==> config.mk <==
export PLATFORM = ihp-sg13g2
export DESIGN_NAME = fire_button_trigger
export DESIGN_NICKNAME = d
export VERILOG_FILES = /design/src/rtl/fire_button_trigger_pkg.sv /design/src/rtl/fire_button_trigger_debounce_sync.sv /design/src/rtl/fire_button_trigger.sv
export SDC_FILE = /design/constraint.sdc
export NUM_CORES = 1
export LEC_CHECK = 0
export ABC_AREA = 1
export BUFFER_PORTS_ARGS = -buffer_cell sg13g2_buf_4
export CORE_ASPECT_RATIO = 0.7
export CORE_MARGIN = 20
export CORE_UTILIZATION = 64
export CTS_CLUSTER_SIZE = 8
export DETAILED_ROUTE_END_ITERATION = 8
export GPL_TIMING_DRIVEN = 0
export PLACE_DENSITY = 0.87
export SLEW_MARGIN = 20
export SYNTH_ARGS = -nofsm -noshare
export SYNTH_HDL_FRONTEND = slang
export SYNTH_SLANG_ARGS = --single-unit
==> constraint.sdc <==
create_clock -name clock -period 3.4 [get_ports clock]
set_input_delay 0 -clock clock [delete_from_list [all_inputs] [get_ports clock]]
set_output_delay 0 -clock clock [all_outputs]
set_load 0.05 [all_outputs]
==> src/rtl/fire_button_trigger_pkg.sv <==
// fire_trigger_pkg: shared FSM state type and default timing constants for fire_button_trigger
package fire_trigger_pkg;
   typedef enum logic [1:0] {IDLE, PRESSED, COOLDOWN} state_t;
   localparam int DEF_DEBOUNCE_CYCLES = 1_000_000;
   localparam int DEF_COOLDOWN_CYCLES = 50_000_000;
   localparam int SHOT_COUNT_W        = 8;
endpackage

==> src/rtl/fire_button_trigger_debounce_sync.sv <==
// debounce_sync: 2-FF synchronizer and debounce filter for an active-low button
//   clock, reset          : clock, synchronous active-high reset
//   button                : raw asynchronous level, 0 = pressed
//   stable                : debounced level, 1 = released
//   press_edge/release_edge : one-cycle strobes, registered together with the stable flip
module debounce_sync
   import fire_trigger_pkg::*;
#(
   parameter int DEBOUNCE_CYCLES = DEF_DEBOUNCE_CYCLES
) (
   input  logic clock,
   input  logic reset,
   input  logic button,
   output logic stable,
   output logic press_edge,
   output logic release_edge
);
   localparam int W = $clog2(DEBOUNCE_CYCLES + 1);
   logic s1, s2;
   logic [W-1:0] cnt;
   always_ff @(posedge clock) begin
      if (reset) begin
         s1           <= 1'b1;
         s2           <= 1'b1;
         stable       <= 1'b1;
         cnt          <= '0;
         press_edge   <= 1'b0;
         release_edge <= 1'b0;
      end else begin
         s1           <= button;
         s2           <= s1;
         press_edge   <= 1'b0;
         release_edge <= 1'b0;
         if (s2 == stable)
            cnt <= '0;
         // the DEBOUNCE_CYCLES-th consecutive differing sample flips the level
         else if (cnt == W'(DEBOUNCE_CYCLES - 1)) begin
            stable       <= s2;
            cnt          <= '0;
            press_edge   <= ~s2;
            release_edge <= s2;
         end else
            cnt <= cnt + 1'b1;
      end
   end
endmodule

==> src/rtl/fire_button_trigger.sv <==
// fire_button_trigger: debounced fire button to one-cycle fire request with busy check and cooldown
//   clock, reset  : clock, synchronous active-high reset
//   button        : raw active-low fire button
//   shooter_busy  : shoot sequencer running
//   fire / drop   : one-cycle pulses (request issued / accepted press discarded)
//   pressed       : debounced level, active-high
//   armed         : high while a new press will be accepted
//   shot_count    : fire pulses modulo 256
// Optional: FIRE_TRIGGER_QUEUE_EN holds one press made while busy until the sequencer frees up.
module fire_button_trigger
   import fire_trigger_pkg::*;
#(
   parameter int DEBOUNCE_CYCLES = DEF_DEBOUNCE_CYCLES,
   parameter int COOLDOWN_CYCLES = DEF_COOLDOWN_CYCLES
) (
   input  logic                    clock,
   input  logic                    reset,
   input  logic                    button,
   input  logic                    shooter_busy,
   output logic                    fire,
   output logic                    drop,
   output logic                    pressed,
   output logic                    armed,
   output logic [SHOT_COUNT_W-1:0] shot_count
);
   localparam int CW = $clog2(COOLDOWN_CYCLES + 1);
   state_t state;
   logic [CW-1:0] cd_cnt;
   logic stable, press_edge, release_edge;
   logic fire_d, drop_d;
   logic accept;
   debounce_sync #(.DEBOUNCE_CYCLES(DEBOUNCE_CYCLES)) u_debounce (
      .clock        (clock),
      .reset        (reset),
      .button       (button),
      .stable       (stable),
      .press_edge   (press_edge),
      .release_edge (release_edge)
   );
   assign pressed = ~stable;
   assign accept  = (state == IDLE) && press_edge;
`ifdef FIRE_TRIGGER_QUEUE_EN
   logic pending, pending_d;
   always_comb begin
      fire_d    = 1'b0;
      drop_d    = 1'b0;
      pending_d = pending;
      // a held request leaves on the first free cycle, regardless of FSM state
      if (pending && !shooter_busy) begin
         fire_d    = 1'b1;
         pending_d = 1'b0;
      end
      if (accept) begin
         if (pending)
            drop_d = 1'b1;
         else if (!shooter_busy)
            fire_d = 1'b1;
         else
            pending_d = 1'b1;
      end
   end
   always_ff @(posedge clock)
      pending <= reset ? 1'b0 : pending_d;
`else
   always_comb begin
      fire_d = accept && !shooter_busy;
      drop_d = accept && shooter_busy;
   end
`endif
   always_ff @(posedge clock) begin
      if (reset) begin
         state      <= IDLE;
         cd_cnt     <= '0;
         fire       <= 1'b0;
         drop       <= 1'b0;
         armed      <= 1'b1;
         shot_count <= '0;
      end else begin
         fire       <= fire_d;
         drop       <= drop_d;
         shot_count <= shot_count + SHOT_COUNT_W'(fire_d);
         case (state)
            IDLE: if (press_edge) begin
               state <= PRESSED;
               armed <= 1'b0;
            end
            PRESSED: if (release_edge) begin
               state  <= COOLDOWN;
               cd_cnt <= '0;
            end
            COOLDOWN: if (cd_cnt == CW'(COOLDOWN_CYCLES - 1)) begin
               state <= IDLE;
               armed <= 1'b1;
            end else
               cd_cnt <= cd_cnt + 1'b1;
            default: begin
               state <= IDLE;
               armed <= 1'b1;
            end
         endcase
      end
   end
endmodule

# Word-level counts from Yosys, hierarchy flattened
# Cells that the tools add are included.
[totals]
out_inout_bits = 12
reg_bits = 64
mem_bits_rw = 0
elab_cells = 51
memories = 0
inputBits = 4
latchBits = 0
mem_bits_ro = 0
[classes]
bitwise = 5
reduce_logical = 12
mul = 0
order_cmp = 0
n_addsub = 3
n_shift = 0
n_eq_ne = 9
n_mux = 10
div_mod_pow = 0
[op_table]
columns = ["cell", "count"]
rows = [
  ["26-bit two-way mux", 2],
  ["26-bit case mux with 2 select lines", 1],
  ["26-bit by 1-bit adder with 26-bit output, second input constant", 1],
  ["26-bit == test, second input constant", 1],
  ["20-bit by 1-bit adder with 20-bit output, second input constant", 1],
  ["20-bit == test, second input constant", 1],
  ["3-bit AND reduction", 3],
  ["8-bit by 1-bit adder with 8-bit output", 1],
  ["2-bit two-way mux", 3],
  ["2-bit case mux with 3 select lines", 1],
  ["3-bit OR reduction", 2],
  ["1-bit inverter", 5],
  ["2-bit by 1-bit != test with 1-bit output, second input constant", 2],
  ["2-bit != test, second input constant", 2],
  ["1-bit logical AND", 3],
  ["1-bit case mux with 3 select lines", 1],
  ["2-bit by 1-bit == test with 1-bit output, second input constant", 1],
  ["2-bit == test, second input constant", 1],
  ["2-bit logical NOT", 1],
  ["1-bit two-way mux", 2],
  ["2-bit AND reduction", 1],
  ["2-bit nonzero test", 1],
  ["1-bit == test", 1],
  ["1-bit logical NOT", 1],
]

# Logic depth before layout (Yosys ltp)
[logic_depth]
ltp_word = 4
ltp_mapped = 19

# Cells and area by module
# From an unflattened synthesis, not the netlist that was laid out.
[hier_totals]
hier_cells = 355
area_unflattened_um2 = 5572.0
[modules_own_cells]
columns = ["mod", "cells_each", "instances", "area_each_um2"]
rows = [
  ["fire_button_trigger", 226, 1, 3487.3],
  ["debounce_sync", 129, 1, 2084.7],
]

# Worst setup path after synthesis
# OpenSTA, ideal clock, no wires.
[synth_path]
kind = "reg-to-reg"
startpoint = "reg u_debounce.cnt[0]"
endpoint = "reg u_debounce.cnt[17]"
setup_time_ps = 120
n_path_buf = 0
required_time_ps = 3280
t_arrival_ps = 1365
path_stages_with_launch = 12
synth_period_minus_slack_ps = 1485
path_slack_ps = 1915
cell_sequence = "dfrbpq_1 -> nand2_2 -> nor3_2 -> nand4_1 -> nor3_2 -> nand3_1 -> nor3_2 -> nand3_1 -> nor2_2 -> nand2_2 -> xor2_1 -> nor2_2"
[synth_via]
elab_chain_cells = 2
elab_cells_between_ends = 3
classes_between = "add/sub: 1; eq/ne: 1; reduce/logical: 1"
[synth_lines]
columns = ["item", "line", "rtl"]
rows = [
  ["start, declared", "fire_button_trigger_debounce_sync.sv:20", "logic [W-1:0] cnt;"],
  ["start signal, assigned", "fire_button_trigger_debounce_sync.sv:43", "cnt <= cnt + 1'b1;"],
  ["branches (longest 2 deep; another with 20-bit by 1-bit adder with 20-bit output)", "n/a", ""],
]
# Parallel ways; which one is timed is not known.
# A chain may end at the register's enable or synchronous reset.

# Worst setup path after layout
[layout_path]
startpoint = "reg cd_cnt[12]"
endpoint = "reg cd_cnt[22]"
[layout_via]
elab_chain_cells = 3
elab_cells_between_ends = 6
classes_between = "add/sub: 1; eq/ne: 2; mux: 2; reduce/logical: 1"
[layout_lines]
columns = ["item", "line", "rtl"]
rows = [
  ["start, declared", "fire_button_trigger.sv:28", "logic [CW-1:0] cd_cnt;"],
  ["start signal, assigned", "fire_button_trigger.sv:95", "cd_cnt <= cd_cnt + 1'b1;"],
  ["26-bit by 1-bit adder with 26-bit output / 26-bit == test (equally long branches)", "fire_button_trigger.sv:95, fire_button_trigger.sv:91", ""],
  ["26-bit two-way mux / 2-bit != test (equally long branches)", "n/a", ""],
  ["26-bit case mux with 2 select lines / 3-bit AND reduction (equally long branches)", "n/a", ""],
]
# Several ways; a longest one is shown, not always the timed one. The select of a mux whose other input is x is not followed.

==> flow_summary.toml <==
[run_status]
status = "finished with violations"
violations = "max-fanout violations"

[finish]
stdcell_area_sq_um = 6610
drive_gt1_frac = 0.0953
areaGrowthSynthToFinish_pct = 21.3
fill_cells = 293
diodes = 0
layout_common_cells = "dfrbpq_1 (64), tiehi (64), nor2_1 (57), inv_1 (51), nor3_1 (44)"
nNetsFinal = 457
fin_util = 0.837

[setup_path]
worstPathMaxFanout = 8
required_ps = 3580
reg2reg_slack_ps = 1170
rr_startpoint = "cd_cnt[12]"
rr_worst_depth = 14
start_kind = "flop"
worstPathArrival_ps = 2410
timing.rr.end = "cd_cnt[22]"
endpoint_kind = "flop"
critPathKind = "reg2reg"

[global_route]
use_metal4 = 0.00336
grt_pass1_wl_mm = 15.0
overflow = 0
grt_max_degree = 17
gr-max-usage-layer = "Metal2"
grtUsagemetal3 = 0.129
grt_antenna_before_repair = 0
first_global_vias = 2553
grt_util_metal2 = 0.181
grt_usage = 0.0770

[detailed_routing]
drtAntennaViolNets = 0
wl_metal3_mm = 4.14
drt_wl_total_mm = 9.29
wl_metal4_microns = 567
avgViaCountPerCell = 5.63
vias = 2539
first_pass_iters = 4
wl_metal2_mm = 4.54
drtIter0Drc = 132
wl_per_cell_microns = 20.6
drc = 0

[floorplanning]
die-area_sq_um = 17600
ioPinCount = 16
chipHeight_microns = 117
rows = 19
start_util = 0.690
core-area_sq_um = 7890
n_tap_cell = 0
die_w_microns = 150

[clocking]
cts_tree = "done"
postCtsSetupBuffers = 0
numCtsBuffers = 17
clock_latency_ps = 330
ctsHtreeMaxLevel = 4
clk_pin_slew_ps = 30
numClockSinks = 64
hold_buffers = 3
post_cts_resized = 0
cts_root_buf = "buf_4"
clock_path_buffers = 2

[logic_synthesis]
synth_top_cell_by_area = "dfrbpq_1"
synth_seq_cells = 64
synthTopCellsByArea = "dfrbpq_1 (58%), nor2_1 (7.6%), nor3_1 (7.3%), inv_1 (5.1%), nand2_1 (4.8%)"
syn_area_sq_um = 5450
synth-warning-count = 1
syn_inst = 346
avgSynthCellArea_sq_um = 15.7
synth_top_area_share = 0.576
synth.distinct_cells = 29
ys_seq_area_frac = 0.576

[timing]
hold_ws_ps = 203
period_minus_slack_ps = 2230
setup_viol = 0
setup_tns_ps = 0
drv_fanout = 1
slew_headroom = 0.858
finalCritPeriodShare = 0.655
maxSlewViolCount = 0
rsz0062_at_grt = "no"
setup_slack_ps = 1170
tightest_slew_ps = 356
timing_hold_violations_final = 0
fmax_mhz = 449
final.setup_skew_ps = 4.02

[place]
port_buffers = 14
place_congestion = 0.456
hpwl_mm = 6.83
post-place-ws_ps = 1270
placed_cell_area_sq_um = 6170

[pwr]
switching_share = 0.138
power_frac_seq = 0.637
powerDensity_nw_per_um2 = 241
leakagePower_nw = 118
power.internal_mw = 1.37
p_comb_frac = 0.014
peakVddDrop_uv = 3660
power_switching_uw = 220
clkPwrFrac = 0.349

[worst_hold_path]
worst_hold_path.endpoint = "fire"
min_from = "shooter_busy"
hold_depth = 3
hold_class = "in2reg"

[flow_run]
cap_violations = 0
==> kinds of logic (layout without fill, tap and decap cells) <==
logic type / Yosys count / in the layout / synth area share
simple gates: 191 / 191 / 0.302
compound gates: 30 / 30 / 0.0536
flops: 64 / 64 / 0.576
buf+inv: 58 / 100 / 0.0620
xor+xnor: 2 / 2 / 0.00533
other cells: 1 / 64 / 0.00133
==> cell type report <==
class | instances | area, sq um | share of cell area
buffer | 7 | 59.9 | 0.00906
clock buffer | 17 | 392 | 0.0593
inverter | 51 | 278 | 0.0420
multi-input combinational | 223 | 1970 | 0.298
sequential | 64 | 3140 | 0.475
tie | 64 | 464 | 0.0703
timing repair buffer | 25 | 310 | 0.0470
==> metal layers <==
layer   vias to the layer above  share of wire
Metal1                     1326              -
Metal4                        9          0.061
Metal3                      104           0.45
Metal2                     1100           0.49
Metal5                        -         0.0052
==> power by group through the flow <==
| stage | registers, mW | logic [mW] | clock network [mW] |
|---|---|---|---|
| floorplan | 1.02 | 0.0130 | 0 |
| global placement | 1.02 | 0.0170 | 0 |
| detailed placement | 1.02 | 0.0187 | 0 |
| CTS | 1.01 | 0.0208 | 0.566 |
| global route | 1.01 | 0.0261 | 0.595 |
| finish | 1.01 | 0.0230 | 0.555 |
==> synthesized netlist by cell type <==
cell       n
and2_1     6
nor4_1     1
tiehi      1
or2_1      1
nand2_2    3
nor2b_1    7
a21o_1     1
a21oi_1   14
o21ai_1   12
nand3_1   10
nor2_1    57
and4_1     1
buf_2      1
xor2_1     1
nand4_1    9
xnor2_1    1
nor2_2     2
and3_1     1
nand2b_2   1
nand2_1   36
nand3b_1   3
buf_1      5
inv_1     51
dfrbpq_1  64
a221oi_1   3
nand2b_1   5
nor3_1    44
nor3_2     4
buf_4      1
==> through the flow <==
stage	total power, mW	cells
2_1_floorplan	1.04	409
3_3_place_gp	1.04	423
3_5_place_dp	1.04	431
4_1_cts	1.60	451
5_1_grt	1.63	451
6_report	1.59	451
==> sequential cells by signal (all words and copies together) (netlist names) <==
signal	flops
drop	1
u_debounce.press_edge	1
u_debounce.stable	1
u_debounce.s1	1
u_debounce.cnt	20
u_debounce.release_edge	1
u_debounce.s2	1
fire	1
state	2
shot_count	8
armed	1
cd_cnt	26
==> worst max-delay path, stage by stage, from the launching register on <==
cell and delay (ps):
dfrbpq_1 200, nand2_1 100, nor3_1 310, nand4_1 160
nor2_1 110, nand4_1 120, nand2_1 90, nand2_1 90
buf_4 100, buf_1 160, inv_1 100, buf_2 110
buf_1 190, nand2_1 90, a221oi_1 160
==> how the worst max path moves through the flow <==
| stage | end | start | slack (ps) |
|---|---|---|---|
| floorplan | u_debounce.cnt[17] | u_debounce.cnt[0] | 1910 |
| global placement | cd_cnt[22] | cd_cnt[12] | 1660 |
| detailed placement | cd_cnt[22] | cd_cnt[0] | 1270 |
| CTS | cd_cnt[22] | cd_cnt[12] | 1230 |
| global route | cd_cnt[22] | cd_cnt[12] | 960 |
| finish | cd_cnt[22] | cd_cnt[12] | 1170 |
No activity file was read; power rests on OpenSTA's default activity.
